Note: the PDK is modified. The flow below ran on ASAP7 with modified .lib files, in which the cells' delays, pin capacitances and power were randomly rescaled. The results are therefore not those of the original ASAP7. The other PDK files (.lef, .gds, wire RC) are unchanged.

**src/rtl/usb3300_rx_capture.sv**
```systemverilog
// usb3300_rx_capture: ULPI receive front end for the USB3300 PHY.
// Splits the bus into data, RX CMD and EOP entries and queues them show-ahead.
module usb3300_rx_capture #(
    parameter int FIFO_DEPTH = 16,
    parameter bit CMD_DEDUP  = 1'b1
) (
    input  logic                        clk_ext,
    input  logic                        rst,
    input  logic [7:0]                  DATA,
    input  logic                        DIR,
    input  logic                        NXT,
    output logic                        STP,
    output logic [7:0]                  rx_byte,
    output logic [1:0]                  rx_tag,
    output logic                        rx_valid,
    input  logic                        rx_ready,
    output logic                        rx_active,
    output logic                        ovf,
    output logic [7:0]                  drop_cnt,
    output logic [$clog2(FIFO_DEPTH):0] level
);
    localparam int AW = $clog2(FIFO_DEPTH);
    localparam logic [AW:0] FULL_CNT = (AW+1)'(FIFO_DEPTH);

    // bus phase, encoded as {dir_prev, dir_q}
    localparam logic [1:0] PH_IDLE     = 2'b00;
    localparam logic [1:0] PH_TURN_IN  = 2'b01;
    localparam logic [1:0] PH_TURN_OUT = 2'b10;
    localparam logic [1:0] PH_RX       = 2'b11;

    localparam logic [1:0] TAG_DATA    = 2'b00;
    localparam logic [1:0] TAG_CMD     = 2'b01;
    localparam logic [1:0] TAG_EOP_OK  = 2'b10;
    localparam logic [1:0] TAG_EOP_ERR = 2'b11;

    logic [7:0]    d_q;
    logic          dir_q;
    logic          nxt_q;
    logic          dir_prev_q;

    logic          rx_active_q, rx_active_d;
    logic [7:0]    pkt_len_q, pkt_len_d;
    logic          pkt_err_q, pkt_err_d;
    logic [7:0]    last_cmd_q, last_cmd_d;

    logic [AW-1:0] wptr_q, wptr_d;
    logic [AW-1:0] rptr_q, rptr_d;
    logic [AW:0]   count_q, count_d;
    logic          ovf_q, ovf_d;
    logic [7:0]    drop_cnt_q, drop_cnt_d;
    logic [9:0]    mem_q [FIFO_DEPTH];

    logic          wr_en;
    logic [9:0]    wr_ent;
    logic          eop;
    logic          pop;
    logic          full;
    logic          push;
    logic          drop;

    always_ff @(posedge clk_ext) begin
        if (rst) begin
            d_q        <= '0;
            dir_q      <= 1'b0;
            nxt_q      <= 1'b0;
            dir_prev_q <= 1'b0;
        end else begin
            d_q        <= DATA;
            dir_q      <= DIR;
            nxt_q      <= NXT;
            dir_prev_q <= dir_q;
        end
    end

    always_comb begin
        wr_en       = 1'b0;
        wr_ent      = '0;
        eop         = 1'b0;
        rx_active_d = rx_active_q;
        pkt_len_d   = pkt_len_q;
        pkt_err_d   = pkt_err_q;
        last_cmd_d  = last_cmd_q;
        case ({dir_prev_q, dir_q})
            PH_TURN_IN: begin
                if (nxt_q) begin
                    rx_active_d = 1'b1;
                    pkt_len_d   = '0;
                end
            end
            PH_RX: begin
                if (nxt_q) begin
                    wr_en       = 1'b1;
                    wr_ent      = {TAG_DATA, d_q};
                    rx_active_d = 1'b1;
                    if (pkt_len_q != 8'hFF) begin
                        pkt_len_d = pkt_len_q + 8'd1;
                    end
                end else begin
                    if (d_q[5:4] == 2'b11) begin
                        pkt_err_d = 1'b1;
                    end
                    // RxActive low inside a packet closes it
                    if (rx_active_q && !d_q[4]) begin
                        eop = 1'b1;
                    end else if (!(CMD_DEDUP && d_q == last_cmd_q)) begin
                        wr_en      = 1'b1;
                        wr_ent     = {TAG_CMD, d_q};
                        last_cmd_d = d_q;
                    end
                end
            end
            PH_TURN_OUT: eop = rx_active_q;
            PH_IDLE: ;
            default: ;
        endcase
        if (eop) begin
            wr_en       = 1'b1;
            wr_ent      = {pkt_err_q ? TAG_EOP_ERR : TAG_EOP_OK, pkt_len_q};
            rx_active_d = 1'b0;
            pkt_err_d   = 1'b0;
            pkt_len_d   = '0;
        end
    end

    assign rx_valid = (count_q != '0);
    assign pop      = rx_valid & rx_ready;
    assign full     = (count_q == FULL_CNT);
    assign push     = wr_en & (~full | pop);
    assign drop     = wr_en & full & ~pop;

    always_comb begin
        wptr_d     = wptr_q;
        rptr_d     = rptr_q;
        count_d    = count_q;
        ovf_d      = ovf_q;
        drop_cnt_d = drop_cnt_q;
        if (push) begin
            wptr_d = wptr_q + 1'b1;
        end
        if (pop) begin
            rptr_d = rptr_q + 1'b1;
        end
        if (push && !pop) begin
            count_d = count_q + 1'b1;
        end else if (pop && !push) begin
            count_d = count_q - 1'b1;
        end
        if (drop) begin
            ovf_d = 1'b1;
            if (drop_cnt_q != 8'hFF) begin
                drop_cnt_d = drop_cnt_q + 8'd1;
            end
        end
    end

    always_ff @(posedge clk_ext) begin
        if (rst) begin
            rx_active_q <= 1'b0;
            pkt_len_q   <= '0;
            pkt_err_q   <= 1'b0;
            last_cmd_q  <= '0;
            wptr_q      <= '0;
            rptr_q      <= '0;
            count_q     <= '0;
            ovf_q       <= 1'b0;
            drop_cnt_q  <= '0;
        end else begin
            rx_active_q <= rx_active_d;
            pkt_len_q   <= pkt_len_d;
            pkt_err_q   <= pkt_err_d;
            last_cmd_q  <= last_cmd_d;
            wptr_q      <= wptr_d;
            rptr_q      <= rptr_d;
            count_q     <= count_d;
            ovf_q       <= ovf_d;
            drop_cnt_q  <= drop_cnt_d;
        end
    end

    always_ff @(posedge clk_ext) begin
        if (push) begin
            mem_q[wptr_q] <= wr_ent;
        end
    end

    assign rx_byte   = rx_valid ? mem_q[rptr_q][7:0] : 8'h00;
    assign rx_tag    = rx_valid ? mem_q[rptr_q][9:8] : 2'b00;
    assign rx_active = rx_active_q;
    assign ovf       = ovf_q;
    assign drop_cnt  = drop_cnt_q;
    assign level     = count_q;
    assign STP       = 1'b0;

endmodule

```
**config.mk**
```make
export PLATFORM = asap7
export DESIGN_NAME = usb3300_rx_capture
export DESIGN_NICKNAME = d
export VERILOG_FILES = /design/src/rtl/usb3300_rx_capture.sv
export SDC_FILE = /design/constraint.sdc
export NUM_CORES = 1
export LEC_CHECK = 0
export BC_NLDM_LIB_FILES = /design/modified/asap7sc7p5t_AO_RVT_FF_nldm_211120.lib /design/modified/asap7sc7p5t_INVBUF_RVT_FF_nldm_220122.lib /design/modified/asap7sc7p5t_OA_RVT_FF_nldm_211120.lib /design/modified/asap7sc7p5t_SIMPLE_RVT_FF_nldm_211120.lib /design/modified/asap7sc7p5t_SEQ_RVT_FF_nldm_220123.lib
export BUFFER_PORTS_ARGS = -buffer_cell BUFx2_ASAP7_75t_R
export CAP_MARGIN = 20
export CORE_MARGIN = 2
export CORE_UTILIZATION = 60
export CORNER = BC
export DETAILED_ROUTE_END_ITERATION = 10
export GPL_TIMING_DRIVEN = 0
export PLACE_DENSITY_LB_ADDON = 0.08
export SYNTH_ARGS = -nofsm -noshare
export SYNTH_HDL_FRONTEND = slang
export SYNTH_SLANG_ARGS = --single-unit
```
**constraint.sdc**
```tcl
# times in ps, capacitances in fF
create_clock -name clk_ext -period 360 [get_ports clk_ext]
set_clock_uncertainty 5 [all_clocks]
set_input_delay 0 -clock clk_ext [delete_from_list [all_inputs] [get_ports clk_ext]]
set_output_delay 0 -clock clk_ext [all_outputs]
set_load 2 [all_outputs]
```
**asap7_excerpts/config.mk**
```make
# From asap7/config.mk (excerpt)
# A value set with ?= is a default, which the design's own settings replace.
export DONT_USE_CELLS          = *x1p*_ASAP7* *xp*_ASAP7*
export DONT_USE_CELLS          += SDF* ICG*
export MIN_ROUTING_LAYER       ?= M2
export MIN_CLK_ROUTING_LAYER   ?= M4
export MAX_ROUTING_LAYER       ?= M7
```
**asap7_excerpts/tech.lef**
```lef
# From asap7/lef/asap7_tech_1x_201209.lef (excerpt)
LAYER M2
  TYPE ROUTING ;
  DIRECTION HORIZONTAL ;
  WIDTH 0.018 ;
  PITCH 0.045 0.036 ;
END M2
LAYER M3
  TYPE ROUTING ;
  DIRECTION VERTICAL ;
  PITCH 0.036 ;
  WIDTH 0.018 ;
END M3
LAYER M4
  TYPE ROUTING ;
  DIRECTION HORIZONTAL ;
  PITCH 0.048 ;
  WIDTH 0.024 ;
END M4
LAYER M5
  TYPE ROUTING ;
  DIRECTION VERTICAL ;
  PITCH 0.048 ;
  WIDTH 0.024 ;
END M5
LAYER M6
  TYPE ROUTING ;
  DIRECTION HORIZONTAL ;
  PITCH 0.064 ;
  WIDTH 0.032 ;
END M6
LAYER M7
  TYPE ROUTING ;
  DIRECTION VERTICAL ;
  PITCH 0.064 ;
  WIDTH 0.032 ;
  TYPE ROUTING ;
  DIRECTION VERTICAL ;
END M7
# From asap7/lef/asap7sc7p5t_28_R_1x_220121a.lef (excerpt)
SITE asap7sc7p5t
  CLASS CORE ;
  SIZE 0.054 BY 0.270 ;
END asap7sc7p5t
```
**asap7_excerpts/setRC.tcl**
```tcl
# From asap7/setRC.tcl (excerpt)
# Resistance in kohm and capacitance in fF, per um of wire. Final timing uses extracted values instead.
set_layer_rc -layer M2 -resistance 4.62311E-02 -capacitance 1.84542E-01
set_layer_rc -layer M3 -resistance 3.63251E-02 -capacitance 1.53955E-01
set_layer_rc -layer M4 -resistance 2.03083E-02 -capacitance 1.89434E-01
set_layer_rc -layer M5 -resistance 1.93005E-02 -capacitance 1.71593E-01
set_layer_rc -layer M6 -resistance 1.18619E-02 -capacitance 1.76146E-01
set_layer_rc -layer M7 -resistance 1.25311E-02 -capacitance 1.47030E-01
set_wire_rc -signal -resistance 3.23151E-02 -capacitance 1.73323E-01
set_wire_rc -clock -resistance 5.13971E-02 -capacitance 1.44549E-01
```
**asap7_excerpts/modified/cells.lib**
```liberty
/* modified .lib: these are not the original PDK's values */
/* An excerpt, not the whole library; the values are the modified ones that the flow read. It holds,
   for a selection of cell families, the type with the most total area after synthesis. It also
   covers part of the worst setup path after synthesis. Delay tables are given for some arcs of that
   path, cut to the rows and columns near its slews and loads. Of an arc's conditions, only those
   that set its delay on the path are kept. Further tables are examples, with their first few index
   points only. Units and nominal conditions, the same in each file, are given once. Other cells,
   attributes and tables are omitted. */
/* /design/modified/asap7sc7p5t_AO_RVT_FF_nldm_211120.lib (modified) */
library (asap7sc7p5t_AO_RVT_FF_nldm_211120) {
  delay_model : table_lookup;
  capacitive_load_unit (1,ff);
  leakage_power_unit : "1pW";
  time_unit : "1ps";
  voltage_unit : "1V";
  input_threshold_pct_fall : 50;
  input_threshold_pct_rise : 50;
  nom_voltage : 0.77;
  output_threshold_pct_fall : 50;
  output_threshold_pct_rise : 50;
  slew_lower_threshold_pct_fall : 10;
  slew_lower_threshold_pct_rise : 10;
  slew_upper_threshold_pct_fall : 90;
  slew_upper_threshold_pct_rise : 90;
  lu_table_template (delay_template_7x7_x1) {
    variable_1 : input_net_transition;
    variable_2 : total_output_net_capacitance;
  }
  cell (AO21x1_ASAP7_75t_R) {
    area : 0.08748;
    leakage_power () {
      value : 118.102;
    }
    pin (Y) {
      direction : output;
      function : "(A1 * A2) + (B)";
      timing () {
        related_pin : "A1";
        timing_sense : positive_unate;
        timing_type : combinational;
        cell_rise (delay_template_7x7_x1) {
          index_1 ("5, 10, 20, 40");
          index_2 ("0.72, 1.44, 2.88");
          values ( \
            "13.0438, 15.4501, 19.7602", \
            "13.9726, 16.3828, 20.6872", \
            "15.5103, 17.9647, 22.3148", \
            "17.6403, 20.1255, 24.5287" \
          );
        }
      }
    }
    pin (A1) {
      direction : input;
      capacitance : 0.471206;
      rise_capacitance : 0.471206;
      fall_capacitance : 0.464814;
    }
    pin (A2) {
      direction : input;
      capacitance : 0.481971;
      rise_capacitance : 0.481971;
      fall_capacitance : 0.481841;
    }
    pin (B) {
      direction : input;
      capacitance : 0.482192;
      rise_capacitance : 0.476382;
      fall_capacitance : 0.482192;
    }
  }
}
/* /design/modified/asap7sc7p5t_INVBUF_RVT_FF_nldm_220122.lib (modified) */
library (asap7sc7p5t_INVBUF_RVT_FF_nldm_211120) {
  lu_table_template (delay_template_7x7_x1) {
    variable_1 : input_net_transition;
    variable_2 : total_output_net_capacitance;
  }
  cell (BUFx2_ASAP7_75t_R) {
    area : 0.0729;
    leakage_power () {
      value : 236.582;
    }
    pin (Y) {
      direction : output;
      function : "A";
    }
    pin (A) {
      direction : input;
      capacitance : 0.588583;
      rise_capacitance : 0.588583;
      fall_capacitance : 0.58824;
    }
  }
  cell (BUFx3_ASAP7_75t_R) {
    area : 0.08748;
    pin (Y) {
      direction : output;
      function : "A";
      timing () {
        related_pin : "A";
        timing_sense : positive_unate;
        timing_type : combinational;
        cell_rise (delay_template_7x7_x1) {
          index_1 ("5, 10");
          index_2 ("2.88, 5.76, 11.52");
          values ( \
            "10.3511, 12.6114, 16.7569", \
            "11.5265, 13.7782, 17.9178" \
          );
        }
      }
    }
    pin (A) {
      direction : input;
      capacitance : 0.707383;
      rise_capacitance : 0.707233;
      fall_capacitance : 0.707383;
    }
  }
  cell (INVx1_ASAP7_75t_R) {
    area : 0.04374;
    leakage_power () {
      value : 85.4544;
    }
    pin (Y) {
      direction : output;
      function : "!A";
      timing () {
        related_pin : "A";
        timing_sense : negative_unate;
        timing_type : combinational;
        cell_fall (delay_template_7x7_x1) {
          index_1 ("5, 10");
          index_2 ("0.72, 1.44");
          values ( \
            "4.13033, 5.61334", \
            "5.20118, 6.9843" \
          );
        }
      }
    }
    pin (A) {
      direction : input;
      capacitance : 0.492276;
      rise_capacitance : 0.492248;
      fall_capacitance : 0.492276;
    }
  }
}
/* /design/modified/asap7sc7p5t_OA_RVT_FF_nldm_211120.lib (modified) */
library (asap7sc7p5t_OA_RVT_FF_nldm_211120) {
  lu_table_template (delay_template_7x7_x1) {
    variable_1 : input_net_transition;
    variable_2 : total_output_net_capacitance;
  }
  power_lut_template (power_template_7x7_x1) {
    variable_1 : input_transition_time;
    variable_2 : total_output_net_capacitance;
  }
  cell (OA21x2_ASAP7_75t_R) {
    area : 0.10206;
    leakage_power () {
      value : 203.636;
    }
    pin (Y) {
      direction : output;
      function : "(A1 * B) + (A2 * B)";
      timing () {
        related_pin : "A1";
        timing_sense : positive_unate;
        timing_type : combinational;
        cell_rise (delay_template_7x7_x1) {
          index_1 ("5, 10, 20");
          index_2 ("1.44, 2.88, 5.76");
          values ( \
            "13.0975, 15.2166, 18.8466", \
            "14.3213, 16.441, 20.0681", \
            "16.6677, 18.7656, 22.3853" \
          );
        }
      }
      internal_power () {
        related_pin : "B";
        when : "(!A1 * A2)";
        rise_power (power_template_7x7_x1) {
          index_1 ("5, 10, 20");
          index_2 ("1.44, 2.88");
          values ( \
            "0.267531, 0.279912", \
            "0.260261, 0.27182", \
            "0.254401, 0.262673" \
          );
        }
      }
    }
    pin (A1) {
      direction : input;
      capacitance : 0.463768;
      rise_capacitance : 0.45759;
      fall_capacitance : 0.463768;
    }
    pin (A2) {
      direction : input;
      capacitance : 0.486368;
      rise_capacitance : 0.486368;
      fall_capacitance : 0.486316;
    }
    pin (B) {
      direction : input;
      capacitance : 0.477241;
      rise_capacitance : 0.477241;
      fall_capacitance : 0.471939;
    }
  }
}
/* /design/modified/asap7sc7p5t_SIMPLE_RVT_FF_nldm_211120.lib (modified) */
library (asap7sc7p5t_SIMPLE_RVT_FF_nldm_250407) {
  lu_table_template (delay_template_7x7) {
    variable_1 : input_net_transition;
    variable_2 : total_output_net_capacitance;
  }
  power_lut_template (power_template_7x7) {
    variable_1 : input_transition_time;
    variable_2 : total_output_net_capacitance;
  }
  cell (AND2x2_ASAP7_75t_R) {
    area : 0.08748;
    cell_leakage_power : 146.223;
    leakage_power () {
      value : 146.223;
    }
    pin (Y) {
      direction : output;
      function : "(A * B)";
    }
    pin (A) {
      direction : input;
      capacitance : 0.531595;
      rise_capacitance : 0.531595;
      fall_capacitance : 0.520982;
    }
    pin (B) {
      direction : input;
      capacitance : 0.54239;
      rise_capacitance : 0.541571;
      fall_capacitance : 0.54239;
    }
  }
  cell (AND4x1_ASAP7_75t_R) {
    area : 0.10206;
    pin (Y) {
      direction : output;
      function : "(A * B * C * D)";
      timing () {
        related_pin : "A";
        timing_sense : positive_unate;
        timing_type : combinational;
        cell_rise (delay_template_7x7) {
          index_1 ("20, 40, 80");
          index_2 ("0.72, 1.44, 2.88");
          values ( \
            "26.8841, 30.2717, 35.9554", \
            "31.3493, 34.8009, 40.6495", \
            "37.8997, 41.2973, 47.0284" \
          );
        }
      }
    }
    pin (A) {
      direction : input;
      capacitance : 0.618135;
      rise_capacitance : 0.617005;
      fall_capacitance : 0.618135;
    }
    pin (B) {
      direction : input;
      capacitance : 0.577027;
      rise_capacitance : 0.577027;
      fall_capacitance : 0.567117;
    }
    pin (C) {
      direction : input;
      capacitance : 0.575384;
      rise_capacitance : 0.575384;
      fall_capacitance : 0.564594;
    }
    pin (D) {
      direction : input;
      capacitance : 0.592253;
      rise_capacitance : 0.592253;
      fall_capacitance : 0.580777;
    }
  }
  cell (FAx1_ASAP7_75t_R) {
    area : 0.20412;
    cell_leakage_power : 308.312;
    leakage_power () {
      value : 308.312;
    }
    pin (CON) {
      direction : output;
      function : "(!A * !B) + (!A * !CI) + (!B * !CI)";
      timing () {
        related_pin : "CI";
        timing_sense : negative_unate;
        timing_type : combinational;
        when : "(A * !B)";
        cell_fall (delay_template_7x7) {
          index_1 ("10, 20, 40, 80");
          index_2 ("0.72, 1.44");
          values ( \
            "10.946, 13.6422", \
            "13.5038, 16.2852", \
            "16.946, 20.6125", \
            "21.3001, 26.0613" \
          );
        }
      }
    }
    pin (SN) {
      direction : output;
      function : "(A * B * !CI) + (A * !B * CI) + (!A * B * CI) + (!A * !B * !CI)";
    }
    pin (A) {
      direction : input;
      capacitance : 1.67549;
      rise_capacitance : 1.67549;
      fall_capacitance : 1.67395;
    }
    pin (B) {
      direction : input;
      capacitance : 1.83842;
      rise_capacitance : 1.83574;
      fall_capacitance : 1.83842;
    }
    pin (CI) {
      direction : input;
      capacitance : 1.35406;
      rise_capacitance : 1.35221;
      fall_capacitance : 1.35406;
    }
  }
  cell (NAND2x1_ASAP7_75t_R) {
    area : 0.08748;
    cell_leakage_power : 139.474;
    leakage_power () {
      value : 139.474;
    }
    pin (Y) {
      direction : output;
      function : "(!A) + (!B)";
      timing () {
        related_pin : "A";
        timing_sense : negative_unate;
        timing_type : combinational;
        cell_rise (delay_template_7x7) {
          index_1 ("5, 10, 20");
          index_2 ("0.72, 1.44");
          values ( \
            "9.84877, 12.3916", \
            "11.9304, 14.4884", \
            "15.6138, 18.6574" \
          );
        }
      }
      internal_power () {
        related_pin : "B";
        rise_power (power_template_7x7) {
          index_1 ("5, 10");
          index_2 ("0.72, 1.44");
          values ( \
            "0.251222, 0.274667", \
            "0.22913, 0.24947" \
          );
        }
      }
    }
    pin (A) {
      direction : input;
      capacitance : 1.07898;
      rise_capacitance : 1.07898;
      fall_capacitance : 1.04531;
    }
    pin (B) {
      direction : input;
      capacitance : 1.08055;
      rise_capacitance : 1.07894;
      fall_capacitance : 1.08055;
    }
  }
  cell (NOR2x1_ASAP7_75t_R) {
    area : 0.08748;
    cell_leakage_power : 83.9474;
    leakage_power () {
      value : 83.9474;
    }
    pin (Y) {
      direction : output;
      function : "(!A * !B)";
      timing () {
        related_pin : "A";
        timing_sense : negative_unate;
        timing_type : combinational;
        cell_rise (delay_template_7x7) {
          index_1 ("5, 10");
          index_2 ("0.72, 1.44");
          values ( \
            "5.76612, 7.3715", \
            "6.80184, 8.45846" \
          );
        }
      }
    }
    pin (A) {
      direction : input;
      capacitance : 0.795291;
      rise_capacitance : 0.768508;
      fall_capacitance : 0.795291;
    }
    pin (B) {
      direction : input;
      capacitance : 0.806059;
      rise_capacitance : 0.806059;
      fall_capacitance : 0.804628;
    }
  }
  cell (OR3x1_ASAP7_75t_R) {
    area : 0.08748;
    cell_leakage_power : 99.7452;
    leakage_power () {
      value : 99.7452;
    }
    pin (Y) {
      direction : output;
      function : "(A) + (B) + (C)";
    }
    pin (A) {
      direction : input;
      capacitance : 0.490271;
      rise_capacitance : 0.490271;
      fall_capacitance : 0.48935;
    }
    pin (B) {
      direction : input;
      capacitance : 0.45989;
      rise_capacitance : 0.451095;
      fall_capacitance : 0.45989;
    }
    pin (C) {
      direction : input;
      capacitance : 0.484701;
      rise_capacitance : 0.474872;
      fall_capacitance : 0.484701;
    }
  }
  cell (OR4x1_ASAP7_75t_R) {
    area : 0.10206;
    pin (Y) {
      direction : output;
      function : "(A) + (B) + (C) + (D)";
      timing () {
        related_pin : "A";
        timing_sense : positive_unate;
        timing_type : combinational;
        cell_rise (delay_template_7x7) {
          index_1 ("5, 10, 20");
          index_2 ("0.72, 1.44");
          values ( \
            "7.24975, 8.74663", \
            "8.28562, 9.7843", \
            "9.71352, 11.2421" \
          );
        }
      }
    }
    pin (A) {
      direction : input;
      capacitance : 0.492698;
      rise_capacitance : 0.492698;
      fall_capacitance : 0.491535;
    }
    pin (B) {
      direction : input;
      capacitance : 0.460234;
      rise_capacitance : 0.451608;
      fall_capacitance : 0.460234;
    }
    pin (C) {
      direction : input;
      capacitance : 0.459251;
      rise_capacitance : 0.44975;
      fall_capacitance : 0.459251;
    }
    pin (D) {
      direction : input;
      capacitance : 0.472832;
      rise_capacitance : 0.462503;
      fall_capacitance : 0.472832;
    }
  }
  cell (TIELOx1_ASAP7_75t_R) {
    area : 0.04374;
    cell_leakage_power : 4.08408;
    leakage_power () {
      value : 4.08408;
    }
    pin (L) {
      direction : output;
      function : "0";
    }
  }
  cell (XNOR2x2_ASAP7_75t_R) {
    area : 0.16038;
    cell_leakage_power : 262.421;
    leakage_power () {
      value : 262.421;
    }
    pin (Y) {
      direction : output;
      function : "(A * B) + (!A * !B)";
      timing () {
        related_pin : "B";
        timing_sense : non_unate;
        timing_type : combinational;
        cell_rise (delay_template_7x7) {
          index_1 ("20, 40");
          index_2 ("1.44, 2.88");
          values ( \
            "22.6755, 24.7817", \
            "26.0251, 28.1334" \
          );
        }
      }
    }
    pin (A) {
      direction : input;
      capacitance : 0.876614;
      rise_capacitance : 0.871422;
      fall_capacitance : 0.876614;
    }
    pin (B) {
      direction : input;
      capacitance : 0.821615;
      rise_capacitance : 0.821615;
      fall_capacitance : 0.743756;
    }
  }
}
/* /design/modified/asap7sc7p5t_SEQ_RVT_FF_nldm_220123.lib (modified) */
library (asap7sc7p5t_SEQ_RVT_FF_nldm_220123) {
  lu_table_template (delay_template_7x7) {
    variable_1 : input_net_transition;
    variable_2 : total_output_net_capacitance;
  }
  power_lut_template (passive_power_template_7x1) {
    variable_1 : input_transition_time;
  }
  cell (DFFHQNx1_ASAP7_75t_R) {
    area : 0.2916;
    leakage_power () {
      value : 357.154;
    }
    pin (QN) {
      direction : output;
      function : "IQN";
      timing () {
        related_pin : "CLK";
        timing_sense : non_unate;
        timing_type : rising_edge;
        cell_rise (delay_template_7x7) {
          index_1 ("5, 10");
          index_2 ("1.44, 2.88, 5.76, 11.52");
          values ( \
            "33.3776, 38.2796, 46.4846, 60.847", \
            "34.7574, 39.665, 47.8884, 62.2626" \
          );
        }
      }
    }
    pin (CLK) {
      direction : input;
      capacitance : 0.433268;
      rise_capacitance : 0.429483;
      fall_capacitance : 0.433268;
      internal_power () {
        when : "(!D * !QN)";
        fall_power (passive_power_template_7x1) {
          index_1 ("5, 10");
          values ( \
            "0.635046, 0.62992" \
          );
        }
      }
    }
    pin (D) {
      direction : input;
      capacitance : 0.51572;
      rise_capacitance : 0.51572;
      fall_capacitance : 0.513982;
    }
    ff (IQN,IQNN) {
      clocked_on : "CLK";
      next_state : "!D";
    }
  }
}
```
# results with the modified .lib
### Yosys cells after proc, flatten, opt, wreduce, memory -nomap -nowiden

Memory sizes are Yosys's and may differ from the RTL's. A register that Yosys moved wholly into a read port is not among the register bits.
Index checks and enable logic that the tools add are counted.

| word-level totals | value |
|---|---|
| input port bits | 13 |
| word-level logic and storage cells | 83 |
| output and inout bits | 27 |
| bits in writable memories | 160 |
| bits in registers | 51 |
| memories | 1 |

| operators by class | value |
|---|---|
| reductions and logical operators | 16 |
| equal/unequal tests | 11 |
| add/subtract/negate cells | 6 |
| bitwise operators | 10 |
| muxes and demuxes | 26 |

Memories:

| name | words | width | rd ports | clocked after Yosys merged registers in | write ports | line | source |
|---|---|---|---|---|---|---|---|
| mem_q | 16 | 10 | 1 | 1 | 1 | 51 | `logic [9:0] mem_q [FIFO_DEPTH];` |

Operator list:

| kind | count |
|---|---|
| $mux W9 | 4 |
| $mux W8 | 4 |
| $add A8 B1 Y8 const B | 2 |
| $ne A8 B8 Y1 const B | 2 |
| $pmux W8 S2 | 1 |
| $mux W1 | 10 |
| $mux W10 | 1 |
| $mux W5 | 2 |
| $add A4 B1 Y4 const B | 2 |
| $eq A8 B8 Y1 | 1 |
| $mux W4 | 2 |
| $reduce_and A4 Y1 | 2 |
| $eq A2 B2 Y1 const B | 3 |
| $ne A2 B2 Y1 const B | 3 |
| $add A5 B1 Y5 const B | 1 |
| $eq A5 B5 Y1 const B | 1 |
| $not A1 Y1 | 5 |
| $reduce_bool A5 Y1 | 1 |
| $sub A5 B1 Y5 const B | 1 |
| $and A1 B1 Y1 | 4 |
| $reduce_and A2 Y1 | 2 |
| $reduce_bool A2 Y1 | 2 |
| $reduce_or A2 Y1 | 2 |
| $logic_and A1 B1 Y1 | 3 |
| 6 further kinds | 8 |

### Longest topological paths before layout

| logic depth | value |
|---|---|
| depth in word-level cells | 11 |
| depth in mapped cells | 14 |
| mapped depth without buffers | 11 |

### Least setup slack after synthesis

OpenSTA, ideal clock, no wires.

| timing | value |
|---|---|
| kind | register to register |
| from | register count_q[0], in the netlist level[0] |
| to | register count_q[3], in the netlist level[3] |
| stages on the path, launching flop included | 13 |
| data required time | 341.7 ps |
| path buffers | 2 |
| clock period less this slack | 274.0 ps |
| setup time | 13.3 ps |
| slack | 86.0 ps |
| arrival time | 255.6 ps |
| cells stage by stage | DFFHQNx1 -> AND4x1 -> AO221x1 -> AO21x1 -> BUFx3 -> AO21x1 -> BUFx3 -> INVx1 -> FAx1 -> FAx1 -> XNOR2x2 -> AND4x1 -> OR4x1 |

| between the ends | value |
|---|---|
| longest elaborated chain between the ends | 7 |
| elaborated cells on any way between the ends | 15 |
| classes of those cells | 2 x add/sub; 1 x eq/ne; 2 x mux; 4 x bitwise; 6 x reduce/logical |

Ends and longest elaborated chain:

| item | line | source |
|---|---|---|
| start, declared | 48 | `logic [AW:0] count_q, count_d;` |
| start signal, assigned | 174 | `count_q <= count_d;` |
| $reduce_bool A5 Y1 or $eq A5 B5 Y1 (tied branches) | 125, 127 |  |
| $and A1 B1 Y1 or $not A1 Y1 (tied branches) | 126, 128 |  |
| $or A1 B1 Y1 | 128 | `assign push = wr_en & (~full \| pop);` |
| $and A1 B1 Y1 | 128 |  |
| $logic_not A1 Y1 | 145 | `end else if (pop && !push) begin` |
| $logic_and A1 B1 Y1 | 145 |  |
| $reduce_bool A2 Y1 (no source line) | -- |  |

Several ways; a longest one is shown, not always the timed one. The select of a mux whose other input is x is not followed.
A chain may end at the register's enable or synchronous reset.

### Worst setup path in the final report

Same ends and word-level chain as after synthesis.

### Use of the excerpt's cells after synthesis

Instances and area:

| cell | count | area of all instances (µm²) |
|---|---|---|
| DFFHQNx1 | 215 | 62.694 |
| NAND2x1 | 221 | 19.333 |
| OA21x2 | 166 | 16.942 |
| BUFx2 | 79 | 5.759 |
| AO21x1 | 65 | 5.686 |
| INVx1 | 123 | 5.380 |
| OR3x1 | 53 | 4.636 |
| AND2x2 | 34 | 2.974 |
| XNOR2x2 | 16 | 2.566 |
| NOR2x1 | 28 | 2.449 |
| BUFx3 | 17 | 1.487 |
| OR4x1 | 11 | 1.123 |
| AND4x1 | 4 | 0.408 |
| FAx1 | 2 | 0.408 |
| TIELOx1 | 1 | 0.044 |
| types not in the excerpt (24) | 204 | 24.305 |
| total | 1239 | 156.196 |

### Slew, load and delay along the worst setup path after synthesis

OpenSTA, ideal clock, no wires.

| start of the path | value |
|---|---|
| kind | register to register |
| clock arrival at the launching flip-flop | 0.0 ps |

Arc by arc:

| cell | arc | edges | input transition (ps) | fanout | load capacitance (fF) | arc delay (ps) |
|---|---|---|---|---|---|---|
| DFFHQNx1 | CLK to QN | rise to rise | 0.0 | 7 | 5.28 | 43.7 |
| AND4x1 | A to Y | rise to rise | 35.4 | 3 | 2.04 | 36.2 |
| AO221x1 | B1 to Y | rise to rise | 22.1 | 2 | 1.42 | 25.5 |
| AO21x1 | B to Y | rise to rise | 14.9 | 1 | 0.71 | 13.6 |
| BUFx3 | A to Y | rise to rise | 8.6 | 7 | 5.07 | 12.9 |
| AO21x1 | A1 to Y | rise to rise | 10.4 | 1 | 0.71 | 14.0 |
| BUFx3 | A to Y | rise to rise | 8.3 | 4 | 3.41 | 11.5 |
| INVx1 | A to Y | rise to fall | 7.9 | 1 | 1.35 | 6.2 |
| FAx1 | CI to CON | fall to rise | 7.8 | 3 | 2.29 | 19.9 |
| FAx1 | CI to CON | rise to fall | 38.5 | 1 | 0.74 | 16.8 |
| XNOR2x2 | B to Y | fall to rise | 22.3 | 2 | 1.07 | 22.5 |
| AND4x1 | D to Y | rise to rise | 7.6 | 1 | 0.49 | 24.7 |
| OR4x1 | A to Y | rise to rise | 11.1 | 1 | 0.52 | 8.0 |

| end of the path | value |
|---|---|
| arrival time | 255.6 ps |
| data required time | 341.7 ps |
| slack | 86.0 ps |

# results with the modified .lib
==> results.py <==
metrics = {
    "layout": {
        "final_nets": 1385,
        "fillers": 1391,
        "regArea_um2": 62.7,
        "multi_input_area_um2": 79.5,
        "synthToLayoutAreaGrowth_pct": 10.5,
        "layout-drive-gt1-share": 0.426,
        "antenna_cells": 0,
    },
    "sta": {
        "hold_viol_final": 0,
        "worst_slew_pin_slew_ps": 68.6,
        "slew_violations": 0,
        "setup_viol": 0,
        "setup_tns_ps": 0,
        "relSlewSlack": 0.786,
        "period_share": 0.798,
        "grt_setup_unrepaired": "false",
        "post-route-min-period_ps": 287,
        "fmax_mhz": 3480,
    },
    "worst_setup_path": {
        "cpPeakStageDelay_ps": 48,
        "regToRegSetupSlack_ps": 73,
        "cp.arrival_ps": 329,
        "cp_data_required_time_ps": 401,
        "end_kind": "flip-flop",
        "critPathSlowestCell": "DFFHQNx1",
        "cp-start-kind": "flip-flop",
        "worstPathMaxFanout": 7,
        "path_class": "flip-flop to flip-flop",
        "worstPathCellList": "AND4x1, AO221x1, AO21x1, BUFx3, AO21x1, BUFx3, INVx1, FAx1, FAx1, XNOR2x2, AND4x1, OR4x1",
    },
    "yosys": {
        "synth_comb_area_leader": "compound AO/OA/AOI/OAI gates",
        "yosys.area.top_type": "DFFHQNx1",
        "synth-seq-cells": 215,
        "synth_compound_area_frac": 0.257,
        "synth_adder_area_share": 0.00261,
        "synth-simple-area-share": 0.230,
        "synth_top_area_frac": 0.401,
        "synth.distinct_cells": 39,
        "ys_seq_area_frac": 0.401,
        "synth_area_um2": 156,
        "ys_warn_count": 1,
        "syn-num-nets": 1254,
        "yosys-top-cells-area": "DFFHQNx1 (40%), NAND2x1 (12%), OA21x2 (11%), OA211x2 (7.2%), BUFx2 (3.7%)",
        "avgSynthCellArea_um2": 0.126,
        "synth-xor-area-share": 0.0197,
        "syn-instance-count": 1239,
    },
    "clock_tree": {
        "cts_setup_buffers": 0,
        "cts_sinks": 215,
        "cts_max_level": 1,
        "numCtsBuffers": 23,
        "hold_buffers": 68,
        "cts_root_buf": "BUFx4",
        "clkTransAtPathRegs_ps": 10,
        "tritoncts": "built",
        "clock_latency_ps": 54,
        "ctsLongestPathBuffers": 3,
        "cts_resized": 0,
    },
    "global_routing": {
        "grt_pass1_vias": 9915,
        "grt_overflow_total": 0,
        "grt_usage": 0.100,
        "grt_pass1_wl_um": 5310,
        "grt_max_degree": 14,
    },
    "detailed_routing": {
        "drc_errors": 0,
        "dr.first_iter.drc_count": 264,
        "wl_per_cell_um": 2.32,
        "ant_nets": 0,
        "first_pass_iters": 4,
        "vias_per_cell": 7.54,
        "wirelength_um": 3490,
        "num_vias": 11300,
    },
    "floorplanning": {
        "die_h_um": 20.1,
        "core_um2": 255,
        "dieArea_um2": 405,
        "ios": 40,
        "start_util": 0.611,
        "num_rows": 59,
        "die_width_um": 20.1,
    },
    "power": {
        "ir_worst_vdd_v": 0.00735,
        "finalPower_mw": 2.39,
        "p_per_area_nw_per_um2": 13800,
        "leakagePower_nw": 255,
    },
    "placed_design": {
        "io_buffer_count": 38,
        "dp_hpwl_um": 2370,
        "gp_congestion": 0.596,
    },
    "status": {
        "outcome": "finished clean",
    },
    "run": {
        "maxCapViolCount": 0,
    },
    "min_path": {
        "min_path_type": "input port to flip-flop",
    },
}
path summary, 6_finish.rpt:
| check | depth (start not counted) | start | to |
|---|---|---|---|
| max | 12 | level[0] | level[3] |
| min | 8 | rst | drop_cnt[7] |
| max reg2reg | 12 | level[0] | level[3] |
| min reg2reg | 1 | pkt_err_q | pkt_err_q |
power by group:
| group | switching (mW) | internal [mW] |
|---|---|---|
| sequential | 0.0505 | 0.859 |
| clock | 0.295 | 0.393 |
| combinational | 0.328 | 0.462 |
cell usage after synthesis:
master and instances:
AND4x1 4, OR4x1 11, INVx1 123, NOR2x2 1, AOI21x1 11, AO21x2 2
AO221x1 2, AND2x2 34, BUFx6f 8, OA21x2 166, OAI21x1 9, XOR2x2 1
AOI22x1 1, OR2x2 15, AO211x2 6, NOR2x1 28, AND4x2 2, DFFHQNx1 215
AO22x2 1, BUFx3 17, TIELOx1 1, XNOR2x2 16, AND5x1 1, AO22x1 1
OA211x2 97, OR3x1 53, AND3x1 27, NAND2x1 221, XNOR2x1 2, NAND2x2 1
FAx1 2, OAI22x1 7, AOI211x1 1, BUFx5 1, NAND3x1 1, AO21x1 65
AOI221x1 2, OR5x1 4, BUFx2 79
layer usage:
metal / global-route usage / wire length (um) / vias to the layer above
M7: 0 / 0 / -
M6: 0 / 0 / 0
M5: 0.0145 / 58 / 0
M4: 0.0249 / 394 / 55
M3: 0.199 / 1640 / 636
M2: 0.247 / 1390 / 6265
M1: - / - / 4379
critical path, delay by kind of cell, from the launching register on:
kind | cells | cell delay (ps)
AO/OA/AOI/OAI | 3 | 56
XOR/XNOR | 1 | 23
adder cells (fa/ha/maj) | 2 | 39
buffers and inverters | 3 | 33
flip-flops | 1 | 48
AND/OR/NAND/NOR | 3 | 73
state kept, by name, summed over array words and instances, names as in the netlist, named ones only:
name        count
pkt_len_q       8
pkt_err_q       1
rptr_q          4
mem_q         160
wptr_q          4
level           5
nxt_q           1
rx_active       1
dir_prev_q      1
dir_q           1
d_q             8
drop_cnt        8
last_cmd_q      8
ovf             1
cell usage in the layout (no fill, tap or decap), types with 20 or more instances in the layout:
| cell type | netlist | layout |
|---|---|---|
| OA211x2 | 97 | 97 |
| AND3x1 | 27 | 27 |
| INVx1 | 123 | 126 |
| NAND2x1 | 221 | 221 |
| OR3x1 | 53 | 53 |
| AO21x1 | 65 | 65 |
| BUFx2 | 79 | 185 |
| NOR2x1 | 28 | 28 |
| BUFx8 | 0 | 20 |
| AND2x2 | 34 | 34 |
| DFFHQNx1 | 215 | 215 |
| OA21x2 | 166 | 166 |
cell families after synthesis:
family / count (synthesis)
AND/OR/NAND/NOR: 403
AO/OA/AOI/OAI: 371
buffers and inverters: 228
flip-flops: 215
XOR/XNOR: 19
adder cells (fa/ha/maj): 2
other: 1
final cells by class:
class                           count  area share
Multi-Input combinational cell    795       0.461
Sequential cell                   215       0.363
Buffer                            105      0.0494
Timing Repair Buffer              106      0.0448
Inverter                          123      0.0312
Clock buffer                       26      0.0246
Tap cell                          118      0.0199
Clock inverter                     15     0.00558
Tie cell                            1    0.000253
per-stage QoR:
stage	worst slack [ps]	instance area (um^2)	utilization	hold slack [ps]	cells
floorplan	86.0	156	-	-0.130	1239
global placement	71.6	162	0.636	9.13	1395
detailed placement	71.4	162	0.636	9.18	1395
CTS	74.4	173	0.675	5.93	1504
global route	62.1	173	0.675	7.91	1504
finish	72.6	173	0.675	9.38	1504
(Power assumes the default switching activity.)
